===== config.mk =====
export PLATFORM = asap7
export DESIGN_NAME = regfile_write_arbiter_flat
export DESIGN_NICKNAME = d
export VERILOG_FILES = /design/src/rtl/regfile_write_arbiter_if.sv /design/src/rtl/regfile_write_arbiter.sv /design/src/flat_wrapper.sv
export SDC_FILE = /design/constraint.sdc
export NUM_CORES = 1
export LEC_CHECK = 0
export BUFFER_PORTS_ARGS = -buffer_cell BUFx2_ASAP7_75t_R
export CORE_MARGIN = 1
export CORE_UTILIZATION = 30
export CORNER = TC
export CTS_CLUSTER_SIZE = 30
export DETAILED_ROUTE_END_ITERATION = 16
export PLACE_DENSITY = 0.62
export SLEW_MARGIN = 15
export SYNTH_ARGS = -nofsm -noshare
export SYNTH_HDL_FRONTEND = slang
export SYNTH_SLANG_ARGS = --single-unit
export TNS_END_PERCENT = 1

===== constraint.sdc =====
# times in ps, capacitances in fF
create_clock -name clk -period 200 [get_ports clk]
set_input_delay 20 -clock clk [delete_from_list [all_inputs] [get_ports clk]]
set_output_delay 20 -clock clk [all_outputs]
set_load 3 [all_outputs]

===== src/rtl/regfile_write_arbiter_if.sv =====
// Write-port bundle between the register file arbiter and its requesters.
// The master side issues requests; the slave side grants them and drives the register file.
interface regfile_write_arbiter_if #(
  parameter int ADDR_W = 1,
  parameter int DATA_W = 8
);
  logic              clear_start;
  logic              req0;
  logic [ADDR_W-1:0] addr0;
  logic [DATA_W-1:0] data0;
  logic              req1;
  logic [ADDR_W-1:0] addr1;
  logic [DATA_W-1:0] data1;
  logic              gnt0;
  logic              gnt1;
  logic              reg_we;
  logic [ADDR_W-1:0] reg_waddr;
  logic [DATA_W-1:0] reg_wdata;
  logic              busy;

  modport master (
    output clear_start, req0, addr0, data0, req1, addr1, data1,
    input  gnt0, gnt1, reg_we, reg_waddr, reg_wdata, busy
  );

  modport slave (
    input  clear_start, req0, addr0, data0, req1, addr1, data1,
    output gnt0, gnt1, reg_we, reg_waddr, reg_wdata, busy
  );
endinterface


===== src/rtl/regfile_write_arbiter.sv =====
// Shares the register file write port between core writeback (port 0) and debug/loader (port 1),
// zeroing every register after reset or on clear_start.
module regfile_write_arbiter #(
  parameter int ADDR_W   = 1,
  parameter int DATA_W   = 8,
  parameter int NUM_REGS = 2
) (
  input  logic                   clk,
  input  logic                   rst_n,
  regfile_write_arbiter_if.slave bus
);

  typedef enum logic {
    ST_CLEAR = 1'b0,
    ST_RUN   = 1'b1
  } state_t;

  localparam logic [ADDR_W-1:0] LAST_IDX = ADDR_W'(NUM_REGS - 1);

  state_t            state_reg, state_next;
  logic [ADDR_W-1:0] index_reg, index_next;
  logic              ptr_reg, ptr_next;
  logic              we_reg, we_next;
  logic [ADDR_W-1:0] waddr_reg, waddr_next;
  logic [DATA_W-1:0] wdata_reg, wdata_next;
  logic [1:0]        gnt_reg, gnt_next;
  logic              busy_reg, busy_next;

  logic [1:0]        req_vec;
  logic [1:0]        elig;
  logic [ADDR_W-1:0] addr_arr [2];
  logic [DATA_W-1:0] data_arr [2];

  assign req_vec     = {bus.req1, bus.req0};
  assign addr_arr[0] = bus.addr0;
  assign addr_arr[1] = bus.addr1;
  assign data_arr[0] = bus.data0;
  assign data_arr[1] = bus.data1;

  // A port that was granted last cycle may still be dropping req; skip it once.
  generate
    for (genvar gi = 0; gi < 2; gi++) begin : g_elig
      assign elig[gi] = req_vec[gi] & ~gnt_reg[gi];
    end
  endgenerate

  always_comb begin
    state_next = state_reg;
    index_next = index_reg;
    ptr_next   = ptr_reg;
    we_next    = 1'b0;
    waddr_next = waddr_reg;
    wdata_next = wdata_reg;
    gnt_next   = 2'b00;
    busy_next  = busy_reg;

    case (state_reg)
      ST_CLEAR: begin
        we_next    = 1'b1;
        waddr_next = index_reg;
        wdata_next = '0;
        if (index_reg == LAST_IDX) begin
          busy_next  = 1'b0;
          state_next = ST_RUN;
          index_next = '0;
        end else begin
          index_next = index_reg + ADDR_W'(1);
        end
      end

      ST_RUN: begin
        if (bus.clear_start) begin
          state_next = ST_CLEAR;
          busy_next  = 1'b1;
          index_next = '0;
        end else if (elig != 2'b00) begin
          // ptr_reg names the last winner; on a tie the other port goes.
          if (elig[1] && (!elig[0] || !ptr_reg)) begin
            gnt_next   = 2'b10;
            ptr_next   = 1'b1;
            waddr_next = addr_arr[1];
            wdata_next = data_arr[1];
          end else begin
            gnt_next   = 2'b01;
            ptr_next   = 1'b0;
            waddr_next = addr_arr[0];
            wdata_next = data_arr[0];
          end
          we_next = 1'b1;
        end
      end

      default: begin
        state_next = ST_CLEAR;
        busy_next  = 1'b1;
        index_next = '0;
      end
    endcase
  end

  always_ff @(posedge clk or negedge rst_n) begin
    if (!rst_n) begin
      state_reg <= ST_CLEAR;
      index_reg <= '0;
      ptr_reg   <= 1'b1;
      we_reg    <= 1'b0;
      waddr_reg <= '0;
      wdata_reg <= '0;
      gnt_reg   <= 2'b00;
      busy_reg  <= 1'b1;
    end else begin
      state_reg <= state_next;
      index_reg <= index_next;
      ptr_reg   <= ptr_next;
      we_reg    <= we_next;
      waddr_reg <= waddr_next;
      wdata_reg <= wdata_next;
      gnt_reg   <= gnt_next;
      busy_reg  <= busy_next;
    end
  end

  assign bus.reg_we    = we_reg;
  assign bus.reg_waddr = waddr_reg;
  assign bus.reg_wdata = wdata_reg;
  assign bus.gnt0      = gnt_reg[0];
  assign bus.gnt1      = gnt_reg[1];
  assign bus.busy      = busy_reg;

endmodule


===== src/flat_wrapper.sv =====
// flat-port wrapper written by rule: the top's interface ports become plain ports
module regfile_write_arbiter_flat 
#(
  parameter int ADDR_W   = 1,
  parameter int DATA_W   = 8,
  parameter int NUM_REGS = 2
)
  (clk, rst_n, bus_clear_start, bus_req0, bus_addr0, bus_data0, bus_req1, bus_addr1, bus_data1, bus_gnt0, bus_gnt1, bus_reg_we, bus_reg_waddr, bus_reg_wdata, bus_busy);
  regfile_write_arbiter_if #(.ADDR_W(ADDR_W), .DATA_W(DATA_W)) bus_i ();
  input  logic clk;
  input  logic rst_n;
  input wire logic [$bits(bus_i.clear_start)-1:0] bus_clear_start;
  input wire logic [$bits(bus_i.req0)-1:0] bus_req0;
  input wire logic [$bits(bus_i.addr0)-1:0] bus_addr0;
  input wire logic [$bits(bus_i.data0)-1:0] bus_data0;
  input wire logic [$bits(bus_i.req1)-1:0] bus_req1;
  input wire logic [$bits(bus_i.addr1)-1:0] bus_addr1;
  input wire logic [$bits(bus_i.data1)-1:0] bus_data1;
  output wire logic [$bits(bus_i.gnt0)-1:0] bus_gnt0;
  output wire logic [$bits(bus_i.gnt1)-1:0] bus_gnt1;
  output wire logic [$bits(bus_i.reg_we)-1:0] bus_reg_we;
  output wire logic [$bits(bus_i.reg_waddr)-1:0] bus_reg_waddr;
  output wire logic [$bits(bus_i.reg_wdata)-1:0] bus_reg_wdata;
  output wire logic [$bits(bus_i.busy)-1:0] bus_busy;
  assign bus_i.clear_start = bus_clear_start;
  assign bus_i.req0 = bus_req0;
  assign bus_i.addr0 = bus_addr0;
  assign bus_i.data0 = bus_data0;
  assign bus_i.req1 = bus_req1;
  assign bus_i.addr1 = bus_addr1;
  assign bus_i.data1 = bus_data1;
  assign bus_gnt0 = bus_i.gnt0;
  assign bus_gnt1 = bus_i.gnt1;
  assign bus_reg_we = bus_i.reg_we;
  assign bus_reg_waddr = bus_i.reg_waddr;
  assign bus_reg_wdata = bus_i.reg_wdata;
  assign bus_busy = bus_i.busy;
  regfile_write_arbiter #(.ADDR_W(ADDR_W), .DATA_W(DATA_W), .NUM_REGS(NUM_REGS)) u_core (.clk(clk), .rst_n(rst_n), .bus(bus_i));
endmodule

# Word-level counts from Yosys, hierarchy flattened

Index checks and enable logic that the tools add are counted.

Bits in registers: 16
Input port bits: 23
Output and inout port bits: 13
Logic and storage cells: 52

Add/subtract/negate cells: 1
Equal/unequal tests: 4
Mux-type cells: 25
Bitwise operators: 6
Reduce and logical (&&, ||, !) cells: 8

Operator list:

| cell                                                             | number |
|---|---|
| 8-bit 2-to-1 mux                                                 | 3 |
| 8-bit one-hot mux with 2 select lines                            | 1 |
| 1-bit 2-to-1 mux                                                 | 12 |
| 1-bit one-hot mux with 2 select lines                            | 5 |
| 2-bit 2-to-1 mux                                                 | 4 |
| 2-bit != test (second input constant)                            | 3 |
| 1-bit inverter                                                   | 4 |
| 2-bit AND reduction                                              | 2 |
| 3-bit AND reduction                                              | 1 |
| 1-bit AND                                                        | 2 |
| 1-bit zero test                                                  | 2 |
| 2-bit by 1-bit != test with 1-bit output (second input constant) | 1 |
| 2-bit nonzero test                                               | 1 |
| 1-bit adder (second input constant)                              | 1 |
| 1-bit logical AND                                                | 1 |
| 1-bit logical OR                                                 | 1 |

# Depth between registers and ports, before layout

Gate-level depths: netlist (run 1).

Depth after elaboration: 9
Depth in mapped cells: 6
Depth with buffers taken out: 4

# Worst setup path before layout (run 1)

Ideal clock, no wire load.

Path type: register to register
From: register u_core.state_reg
To: register u_core.wdata_reg[0], in the netlist u_core.bus.reg_wdata[0]
Library setup time: 18.5 ps
Arrival time: 192.4 ps
Data required time: 181.5 ps
Path slack: -10.9 ps
Cell stages (with the launch flop): 6
Buffers on the path: 1
Clock period less this slack: 210.9 ps
Path through: DFFASRHQNx1 > NOR2x2 > NAND2x2 > BUFx6f > AND3x1 > OR3x2

Word-level cells in the longest chain between the ends: 2
Elaborated cells on any way between the ends: 5
Classes of those cells: eq/ne: 2; mux: 1; bitwise: 1; reduce/logical: 1

Ends and longest elaborated chain:

| item                                                                                          | RTL line                     | text |
|---|---|---|
| start, declared                                                                               | regfile_write_arbiter.sv:20  | `state_t state_reg, state_next;` |
| start signal, assigned                                                                        | regfile_write_arbiter.sv:112 | `state_reg <= state_next;` |
| 2-bit != test (no line) / 1-bit inverter (equally long branches)                              | --                           |  |
| 2-bit AND reduction (no line) / 8-bit one-hot mux with 2 select lines (equally long branches) | --                           |  |
| end signal, assigned                                                                          | regfile_write_arbiter.sv:117 | `wdata_reg <= wdata_next;` |
| end, declared                                                                                 | regfile_write_arbiter.sv:25  | `logic [DATA_W-1:0] wdata_reg, wdata_next;` |

Parallel ways exist; a longest one is shown, timed or not.
A chain may end at the register's enable or synchronous reset.

# Worst setup path in the final report (run 1)

From: register u_core.gnt_reg[0]
To: register u_core.wdata_reg[3], in the netlist u_core.bus.reg_wdata[3]

Word-level cells in the longest chain between the ends: 9
Elaborated cells on any way between the ends: 12
Classes of those cells: eq/ne: 1; mux: 4; bitwise: 2; reduce/logical: 5

Ends and longest elaborated chain:

| item                                  | RTL line                     | text |
|---|---|---|
| start, declared                       | regfile_write_arbiter.sv:26  | `logic [1:0] gnt_reg, gnt_next;` |
| start signal, assigned                | regfile_write_arbiter.sv:118 | `gnt_reg <= gnt_next;` |
| 1-bit inverter (*)                    | regfile_write_arbiter.sv:43  | `assign elig[gi] = req_vec[gi] & ~gnt_reg[gi];` |
| 1-bit AND (*)                         | regfile_write_arbiter.sv:43  |  |
| 1-bit zero test                       | regfile_write_arbiter.sv:78  | `if (elig[1] && (!elig[0] \|\| !ptr_reg)) begin` |
| 1-bit logical OR                      | regfile_write_arbiter.sv:78  |  |
| 1-bit logical AND                     | regfile_write_arbiter.sv:78  |  |
| 8-bit 2-to-1 mux                      | regfile_write_arbiter.sv:78  |  |
| 8-bit 2-to-1 mux                      | regfile_write_arbiter.sv:76  | `end else if (elig != 2'b00) begin` |
| 8-bit 2-to-1 mux                      | regfile_write_arbiter.sv:72  | `if (bus.clear_start) begin` |
| 8-bit one-hot mux with 2 select lines | regfile_write_arbiter.sv:57  | `case (state_reg)` |

Every way passes the cells marked *; elsewhere a longest branch is shown, timed or not. The select of a mux whose other input is x is not followed.

==> run summary, run 1 <==
### Critical path
- CP required: 230 ps
- slowest stage delay, CP: 70 ps
- critical path type: reg -> reg
- worst setup slack for register-to-register paths: -2 ps
- type of origin of the critical path: register
- crit path max fanout: 5
- CP Capture Point: u_core.bus.reg_wdata[3]
- cell-by-cell trace of the critical path: NAND2x1 -> OA21x2 -> AND4x2 -> OR3x2
- Reg-to-Reg End: u_core.bus.reg_wdata[3]
- number of cell instances on the worst register-to-register path: 4
- CP Capture Type: register
- CP max-delay cell: DFFASRHQNx1_ASAP7_75t_R
- launch instance of the worst register-to-register path: u_core.gnt_reg[0]
- start point of the critical path: u_core.gnt_reg[0]
- arrival time at the worst endpoint: 232 ps

### Pwr
- static leakage power: 0.0132 uW
- cell area power density: 24,900 nW/um^2
- highest ir drop seen on vdd: 0.00470 V

### STA
- maximum clock skew at final layout: 4.34 ps
- count of endpoints failing hold in the final timing report: 0
- fraction of the cycle the final worst path needs: 1.01
- Final TNS setup: -9.11 ps
- final count of pins violating max slew: 0
- post-layout minimum cycle time: 202 ps
- RSZ-0062 raised after global routing: true
- f_max: 4940 MHz
- slew margin rel.: 0.780
- count of endpoints failing setup in the final report: 8
- setup slack of the critical path after layout: -2.23 ps
- worst-margin pin slew: 70.3 ps

### CTS
- clock sink total: 16
- # resized after CTS: 0
- # H-tree levels: 1
- Skew-Pair Late Insertion Delay: 44 ps
- clock tree from TritonCTS: done
- Reg clk slew, reported paths: 30 ps
- TritonCTS Buffers: 3
- maximum clock insertion buffer count: 2
- Root Driver: BUFx2_ASAP7_75t_R

### Detailed routing
- M3 wire len: 144 um
- DRT Wirelength: 304 um
- Via-to-Cell Ratio: 5.33
- detailed-route wire length per cell: 1.52 um
- Remaining DRCs: 0
- number of DRC markers in iteration 0: 20
- Pre-Repair DR Iteration Count: 2
- M2 WL: 112 um
- M4 routed wirelength: 32 um
- overall via count from detail_route: 1,066
- number of nets still failing antenna checks after routing: 0

### Die
- Die Area: 73.5 um^2
- Std-Cell Core Area: 42.3 um^2
- Initial Utilization: 0.306
- Die Ht: 8.57 um
- Die X-Extent: 8.57 um
- site row count: 24
- IO Pins: 36

### Global routing
- Overall Global Routing Usage: 0.0534
- wire length of the first global-routing pass: 500 um
- aggregate global routing overflow: 0
- maximum number of pins on one net before global-route repair: 18
- number of global-route vias before repair: 1,051

### Place
- gp weighted congestion: 0.499
- number of I/O port buffers: 35
- placed wire-length estimate after detailed placement: 223 um
- post-detailed-placement cell area: 17.5 um^2

### Final layout
- layout net count: 176
- fraction of final layout cells with drive strength greater than 1: 0.500
- Fill cells: 241
- Finished Cell Area: 18.3 um^2
- number of diodes added for antenna fixing: 0
- flip-flop count of the largest register, all copies and words added: 8
- area growth from synthesis to layout: 41.4%

### Synthesis
- synthesized area per cell: 0.141 um^2
- number of distinct standard cells referenced by the synthesized netlist: 22
- post-synthesis share of cell area spent on xor and xnor gates: 0
- post-synthesis simple-gate area fraction: 0.306
- adder and majority gate portion of the synthesized area: 0
- compound-gate portion of the synthesized area: 0.109
- sequential share of the synthesized area: 0.468
- count of yosys warnings during synthesis: 1
- number of standard cells after synthesis: 92
- dominant combinational cell family by area after synthesis: simple AND/OR/NAND/NOR gates
- synthesized flop and latch total: 16
- Syn Std Cell Area: 13.0 um^2

### Worst hold path
- class of the worst hold path: in -> reg
- number of cells traversed by the worst hold path: 3

### Outcome
- failing checks: negative setup slack
- result of the run: finished with violations

### Run
- Max Cap Violations: 0

[cells in the final DEF (no fill, tap or decap), drive strengths merged]
| cell | Yosys | layout |
|---|---|---|
| DFFASRHQN | 16 | 16 |
| OR3 | 8 | 8 |
| AO21 | 5 | 5 |
| AND4 | 16 | 16 |
| BUF | 5 | 49 |
| AO22 | 1 | 1 |
| OA21 | 3 | 4 |
| INV | 18 | 18 |
| OAI21 | 2 | 2 |
| NOR2 | 2 | 2 |
| OAI22 | 1 | 1 |
| AND2 | 2 | 2 |
| AND3 | 8 | 8 |
| TIEHI | 1 | 16 |
| OA211 | 1 | 1 |
| NAND2 | 3 | 3 |
[synth_stat cells, drive strengths merged]
cell,n,share of area
INV,18,0.062
AND4,16,0.13
DFFASRHQN,16,0.47
AND3,8,0.054
OR3,8,0.063
AO21,5,0.036
BUF,5,0.052
NAND2,3,0.025
OA21,3,0.024
AND2,2,0.013
NOR2,2,0.018
OAI21,2,0.018
AO22,1,0.011
OA211,1,0.0090
OAI22,1,0.011
TIEHI,1,0.0034
[cell families (layout without fill, tap and decap cells)]
logic type | after synthesis | count (layout)
other | 1 | 16
buffers and inverters | 23 | 67
AOI/OAI and AO/OA | 13 | 14
and+or+nand+nor | 39 | 39
DFF | 16 | 16
[per-stage QoR]
stage / hold WS (ps) / util / setup slack, ps / cells / total power (uW)
after global placement: 32.5 / 0.414 / -2.36 / 191 / 390
after floorplan: -6.67 / - / -9.10 / 107 / 331
after detailed placement: 32.3 / 0.414 / -3.44 / 191 / 392
after CTS: 5.72 / 0.433 / -1.32 / 200 / 458
final: 7.28 / 0.433 / -2.23 / 200 / 455
after global routing: 5.92 / 0.433 / -6.31 / 200 / 471
[worst min path at each step]
stage	from	end
final	bus_clear_start	u_core.state_reg
after global routing	bus_clear_start	u_core.state_reg
after CTS	bus_clear_start	u_core.state_reg
after detailed placement	rst_n	u_core.bus.reg_wdata[0]
after global placement	rst_n	u_core.bus.reg_wdata[0]
after floorplan	rst_n	u_core.bus.busy
[critical path, delay by kind of cell (launching register included)]
kind / cells / cell delay [ps]
compound gates: 1 / 35
flops: 1 / 70
simple gates: 3 / 83
[where the power goes]
part	internal, uW	switching (uW)	total [uW]	leakage, uW
Clock	32.1	30.0	62.2	0.000443
Combinational	110	126	236	0.0101
Sequential	134	22.9	157	0.00259
[final cells by class]
cell class / instances / area (um^2) / share of cell area
multi-input combinational: 53 / 5.48 / 0.299
tie: 16 / 0.700 / 0.0382
timing repair buffer: 45 / 3.48 / 0.190
clock buffer: 4 / 0.394 / 0.0215
inverter: 18 / 0.802 / 0.0438
tap: 48 / 1.40 / 0.0764
sequential: 16 / 6.07 / 0.331
[routing by layer]
metal / GRT usage / share of wire / vias to the layer above
M7: 0 / 0 / -
M6: 0 / 0 / 0
M5: 0.0190 / 0.046 / 0
M4: 0.0258 / 0.11 / 19
M3: 0.104 / 0.47 / 84
M2: 0.112 / 0.37 / 542
M1: - / - / 421
[timing repair]
| item | 4_1_cts | 5_1_grt |
|---|---|---|
| hold buffers | 4 | 0 |
| setup endpoints to repair | 8 | 9 |
| cloned | 1 | 0 |
| setup buffers | 0 | 0 |
| pin swaps | 2 | 1 |
| hold endpoints to repair | 16 | 0 |
Note: power is estimated with default switching activity, not from simulation.
==> inputs of run 2 (changes only) <==
SKIP_LAST_GASP = 1   (was unset)
==> run 2 against run 1 <==
Compared with the run above: maximum frequency is 0.35% higher; die area stayed put; the flow still finishes with violations (negative setup slack); hold slack better by 0.061 ps; setup slack better by 0.71 ps; sequential power hardly changed; clock power hardly changed; global-route usage stayed put; via count is 1.7% higher; wire length is 0.33% lower; critical endpoint unchanged.
==> run summary, run 2 (synthesized netlist as in run 1, its figures left out) <==
### Critical path
- start point of the critical path: u_core.gnt_reg[0], unchanged
- CP required: 230 ps, about the same
- launch instance of the worst register-to-register path: u_core.gnt_reg[0], unchanged
- Reg-to-Reg End: u_core.bus.reg_wdata[3], unchanged
- cell-by-cell trace of the critical path: NAND2x1 -> OA21x2 -> AND4x2 -> OR3x2, unchanged
- CP Capture Type: register, unchanged
- CP max-delay cell: DFFASRHQNx1_ASAP7_75t_R, unchanged
- arrival time at the worst endpoint: 232 ps, about the same
- crit path max fanout: 5, unchanged
- number of cell instances on the worst register-to-register path: 4, unchanged
- slowest stage delay, CP: 70 ps, about the same
- worst setup slack for register-to-register paths: -2 ps, about the same
- type of origin of the critical path: register, unchanged
- CP Capture Point: u_core.bus.reg_wdata[3], unchanged
- critical path type: reg -> reg, unchanged

### STA
- final count of pins violating max slew: 0, unchanged
- RSZ-0062 raised after global routing: true, unchanged
- count of endpoints failing hold in the final timing report: 0, unchanged
- maximum clock skew at final layout: 4.26 ps, was 4.34 ps
- count of endpoints failing setup in the final report: 8, unchanged
- post-layout minimum cycle time: 202 ps, about the same
- slew margin rel.: 0.777, was 0.780
- fraction of the cycle the final worst path needs: 1.01, about the same
- f_max: 4960 MHz, was 4940 MHz
- setup slack of the critical path after layout: -1.52 ps, was -2.23 ps
- Hold WS: 7.34 ps, was 7.28 ps
- worst-margin pin slew: 71.5 ps, was 70.3 ps

### Detailed routing
- detailed-route wire length per cell: 1.52 um, about the same
- Remaining DRCs: 0, unchanged
- number of nets still failing antenna checks after routing: 0, unchanged
- DRT Wirelength: 303 um, was 304 um
- Pre-Repair DR Iteration Count: 3, was 2
- Via-to-Cell Ratio: 5.42, was 5.33
- number of DRC markers in iteration 0: 18, was 20
- overall via count from detail_route: 1,084, was 1,066

### Global routing
- number of global-route vias before repair: 1,051, unchanged
- aggregate global routing overflow: 0, unchanged
- maximum number of pins on one net before global-route repair: 18, unchanged
- Overall Global Routing Usage: 0.0534, unchanged
- wire length of the first global-routing pass: 500 um, unchanged

### CTS
- clock sink total: 16, unchanged
- # H-tree levels: 1, unchanged
- Reg clk slew, reported paths: 30 ps, about the same
- Skew-Pair Late Insertion Delay: 44 ps, about the same
- Setup Fix Bufs, Post-CTS: 0, unchanged
- # resized after CTS: 0, unchanged
- TritonCTS Buffers: 3, unchanged
- Root Driver: BUFx2_ASAP7_75t_R, unchanged
- maximum clock insertion buffer count: 2, unchanged
- clock tree from TritonCTS: done, unchanged

### Die
- Std-Cell Core Area: 42.3 um^2, unchanged
- Die X-Extent: 8.57 um, unchanged
- Initial Utilization: 0.306, unchanged
- site row count: 24, unchanged
- Die Ht: 8.57 um, unchanged
- Die Area: 73.5 um^2, unchanged
- IO Pins: 36, unchanged

### Pwr
- static leakage power: 0.0132 uW, about the same
- highest ir drop seen on vdd: 0.00469 V, was 0.00470 V
- PnR Total Power: 455 uW, about the same
- cell area power density: 24,800 nW/um^2, was 24,900 nW/um^2

### Place
- number of I/O port buffers: 35, unchanged
- gp weighted congestion: 0.499, unchanged
- placed wire-length estimate after detailed placement: 223 um, unchanged

### Final layout
- number of diodes added for antenna fixing: 0, unchanged
- final standard cell utilization of the core: 0.433, unchanged
- fraction of final layout cells with drive strength greater than 1: 0.500, unchanged
- layout net count: 176, unchanged
- most frequent cells in the layout: BUFx2_ASAP7_75t_R, INVx1_ASAP7_75t_R, DFFASRHQNx1_ASAP7_75t_R, TIEHIx1_ASAP7_75t_R, AND4x1_ASAP7_75t_R, unchanged
- most frequent standard cell in the layout excluding fill and tap cells: BUFx2_ASAP7_75t_R, unchanged
- Fill cells: 241, unchanged
- area growth from synthesis to layout: 41.4%, unchanged
- flip-flop count of the largest register, all copies and words added: 8, unchanged

### Outcome
- failing checks: negative setup slack, unchanged
- result of the run: finished with violations, unchanged

### Run
- Max Cap Violations: 0, unchanged

### Worst hold path
- class of the worst hold path: in -> reg, unchanged

run 2: cell counts in the layout (fill, tap and decap cells not counted):
Identical to the previous run, type by type.
run 2: through the flow:
stage / TNS [ps] / cells / worst slack, ps / cell area [um^2]
2_1_floorplan: -70.6 / 107 / -9.10 / 13.6
3_5_place_dp: -16.7 / 191 / -3.44 / 17.5
3_3_place_gp: -10.6 / 191 / -2.36 / 17.5
4_1_cts: -4.27 / 200 / -1.32 / 18.3
5_1_grt: -42.0 / 200 / -6.31 / 18.3
6_report: -5.84 / 200 / -1.52 / 18.3
run 2: cell type report:
type / instances / area, um^2 / area share
sequential: 16 / 6.07 / 0.331
timing repair buffer: 45 / 3.48 / 0.190
multi-input combinational: 53 / 5.48 / 0.299
inverter: 18 / 0.802 / 0.0438
tie: 16 / 0.700 / 0.0382
tap: 48 / 1.40 / 0.0764
clock buffer: 4 / 0.394 / 0.0215
run 2: layer usage:
layer	wire, um	up-vias	global-route usage
M1	-	421	-
M2	112	559	0.112
M3	144	85	0.104
M4	31	19	0.0258
M5	14	0	0.0190
M6	0	0	0
M7	0	-	0
run 2: worst max-delay path: cells and delay by family, from the launching register on:
family             cells  cell delay [ps]
and+or+nand+nor        3               83
DFF                    1               70
AOI/OAI and AO/OA      1               35
run 2: worst min path at each step:
stage / start / slack (ps) / depth (start not counted) / endpoint
after global placement: rst_n / 32 / 1 / u_core.bus.reg_wdata[0]
after floorplan: rst_n / -7 / 0 / u_core.bus.busy
after detailed placement: rst_n / 32 / 1 / u_core.bus.reg_wdata[0]
final: bus_clear_start / 7 / 3 / u_core.state_reg
after global routing: bus_clear_start / 6 / 3 / u_core.state_reg
after CTS: bus_clear_start / 6 / 3 / u_core.state_reg
run 2: power by group:
group | switching (uW) | internal (uW) | leakage, uW
sequential | 22.9 | 134 | 0.00259
clock | 29.8 | 32.1 | 0.000443
combinational | 126 | 110 | 0.0101
total | 179 | 276 | 0.0132
run 2: what timing repair did:
item,CTS,global route
hold buffers,4,0
endpoints found under the setup margin,8,9
gates cloned,1,0
pin swaps,2,0
endpoints found under the hold margin,16,0
==> inputs of run 3 (changes only) <==
CORE_UTILIZATION = 43   (was 30)
PLACE_DENSITY = 0.77   (was 0.62)
clock period = 210 ps   (was 200 ps; I/O delays follow)
==> run 3 against run 2 <==
Compared with the run above: critical path depth unchanged; largest cell class unchanged; the run now ends clean; cell area decreased by 2.7%; non-clock buffer count decreased by 1; largest power group unchanged; hold slack improved by 3.4 ps; clock skew decreased by 1.3 ps; setup slack improved by 6.8 ps.
==> run summary, run 3 (synthesized netlist as in run 1, its figures left out) <==
### Critical path
- CP max-delay cell: DFFASRHQNx1_ASAP7_75t_R, unchanged
- cell-by-cell trace of the critical path: AO22x2 -> NAND2x2 -> AND3x1 -> OR3x2, was NAND2x1 -> OA21x2 -> AND4x2 -> OR3x2
- crit path max fanout: 11, was 5
- critical path type: reg -> reg, unchanged
- slowest stage delay, CP: 71 ps, was 70 ps
- CP Capture Type: register, unchanged
- arrival time at the worst endpoint: 232 ps, about the same
- CP required: 238 ps, was 230 ps
- type of origin of the critical path: register, unchanged
- worst setup slack for register-to-register paths: 5 ps, was -2 ps

### Worst hold path
- class of the worst hold path: in -> reg, unchanged

### Die
- site row count: 20, was 24
- Die Area: 56.1 um^2, was 73.5 um^2
- Die Ht: 7.49 um, was 8.57 um
- Die X-Extent: 7.49 um, was 8.57 um
- Std-Cell Core Area: 29.5 um^2, was 42.3 um^2
- IO Pins: 36, unchanged
- Initial Utilization: 0.440, was 0.306

### STA
- RSZ-0062 raised after global routing: true, unchanged
- count of endpoints failing hold in the final timing report: 0, unchanged
- f_max: 4890 MHz, was 4960 MHz
- final count of pins violating max slew: 0, unchanged
- fraction of the cycle the final worst path needs: 0.975, was 1.01
- maximum clock skew at final layout: 2.97 ps, was 4.26 ps
- post-layout minimum cycle time: 205 ps, was 202 ps
- worst-margin pin slew: 71.5 ps, about the same
- count of endpoints failing setup in the final report: 0, was 8
- Final TNS setup: 0 ps, was -5.84 ps
- slew margin rel.: 0.777, about the same

### Global routing
- wire length of the first global-routing pass: 469 um, was 500 um
- aggregate global routing overflow: 0, unchanged
- number of global-route vias before repair: 1,069, was 1,051
- Overall Global Routing Usage: 0.0635, was 0.0534
- maximum number of pins on one net before global-route repair: 17, was 18

### Pwr
- highest ir drop seen on vdd: 0.0123 V, was 0.00469 V
- cell area power density: 23,200 nW/um^2, was 24,800 nW/um^2
- static leakage power: 0.0128 uW, was 0.0132 uW

### CTS
- clock sink total: 16, unchanged
- TritonCTS Buffers: 3, unchanged
- Reg clk slew, reported paths: 27 ps, was 30 ps
- Root Driver: BUFx2_ASAP7_75t_R, unchanged
- clock tree from TritonCTS: done, unchanged
- # H-tree levels: 1, unchanged
- maximum clock insertion buffer count: 2, unchanged
- Skew-Pair Late Insertion Delay: 43 ps, was 44 ps

### Final layout
- fraction of final layout cells with drive strength greater than 1: 0.493, was 0.500
- most frequent standard cell in the layout excluding fill and tap cells: BUFx2_ASAP7_75t_R, unchanged
- flip-flop count of the largest register, all copies and words added: 8, unchanged
- number of diodes added for antenna fixing: 0, unchanged
- layout net count: 175, was 176
- Finished Cell Area: 17.8 um^2, was 18.3 um^2
- area growth from synthesis to layout: 37.6%, was 41.4%
- most frequent cells in the layout: BUFx2_ASAP7_75t_R, INVx1_ASAP7_75t_R, DFFASRHQNx1_ASAP7_75t_R, TIEHIx1_ASAP7_75t_R, AND4x1_ASAP7_75t_R, unchanged

### Detailed routing
- number of nets still failing antenna checks after routing: 0, unchanged
- Pre-Repair DR Iteration Count: 2, was 3
- Remaining DRCs: 0, unchanged
- number of DRC markers in iteration 0: 32, was 18
- DRT Wirelength: 281 um, was 303 um
- detailed-route wire length per cell: 1.48 um, was 1.52 um
- Via-to-Cell Ratio: 5.73, was 5.42
- overall via count from detail_route: 1,089, was 1,084

### Place
- placed wire-length estimate after detailed placement: 206 um, was 223 um
- gp weighted congestion: 0.483, was 0.499
- post-detailed-placement cell area: 17.1 um^2, was 17.5 um^2
- number of I/O port buffers: 35, unchanged

### Run
- Max Cap Violations: 0, unchanged

### Outcome
- result of the run: finished, final reports clean, was finished with violations

==> run 3: cell types whose count changed in the layout (fill, tap and decap cells not counted) <==
cell	previous run	this run
BUFx3_ASAP7_75t_R	4	3
BUFx8_ASAP7_75t_R	1	0
==> run 3: path summary, 6_finish.rpt <==
kind | startpoint | end | depth (start not counted)
max | u_core.gnt_reg[0] | u_core.bus.reg_wdata[6] | 4
min in group asynchronous | rst_n | u_core.bus.busy | 4
min reg2reg | u_core.index_reg | u_core.index_reg | 1
min | bus_clear_start | u_core.state_reg | 3
max reg2reg | u_core.gnt_reg[0] | u_core.bus.reg_wdata[6] | 4
max in group asynchronous | rst_n | u_core.gnt_reg[1] | 5
==> run 3: metal layers <==
metal / GRT usage / routed length, um / vias up
M7: 0 / 0 / -
M6: 0 / 0 / 0
M5: 0.0222 / 14 / 0
M4: 0.0283 / 34 / 20
M3: 0.128 / 137 / 97
M2: 0.133 / 95 / 554
M1: - / - / 418
==> run 3: power by group <==
group | switching (uW) | leakage [uW] | internal, uW
combinational | 119 | 0.00996 | 103
clock | 26.3 | 0.000205 | 14.9
sequential | 21.5 | 0.00259 | 128
total | 167 | 0.0128 | 246
==> run 3: area by class of cell <==
type,count,area [um^2]
clock buffer,3,0.219
fill,168,11.6
inverter,18,0.802
multi-input combinational,53,5.48
sequential,16,6.07
tap,40,1.17
tie,16,0.700
timing repair buffer,44,3.40
==> run 3: metrics by stage <==
step | total power, uW | cells | utilization | hold slack, ps | worst slack, ps
2_1_floorplan | 315 | 107 | - | -5.67 | 0.902
3_3_place_gp | 366 | 181 | 0.582 | 32.4 | 7.14
3_5_place_dp | 369 | 181 | 0.582 | 32.4 | 2.98
4_1_cts | 415 | 190 | 0.605 | 11.3 | 2.80
5_1_grt | 429 | 190 | 0.605 | 10.6 | -0.511
6_report | 413 | 190 | 0.605 | 10.7 | 5.29
==> run 3: worst max-delay path, delay by kind of cell, from the launching register on <==
kind	cells	cell delay, ps
AO/OA/AOI/OAI	1	40
AND/OR/NAND/NOR	3	76
flip-flops	1	71
==> run 3: repair_timing <==
item / in CTS / in global routing
hold buffers: 4 / 0
setup endpoints to repair: 3 / 5
gates cloned: 1 / 0
pin swaps: 0 / 2
setup buffers: 1 / 0
resized for setup: 0 / 0
endpoints found under the hold margin: 16 / 0
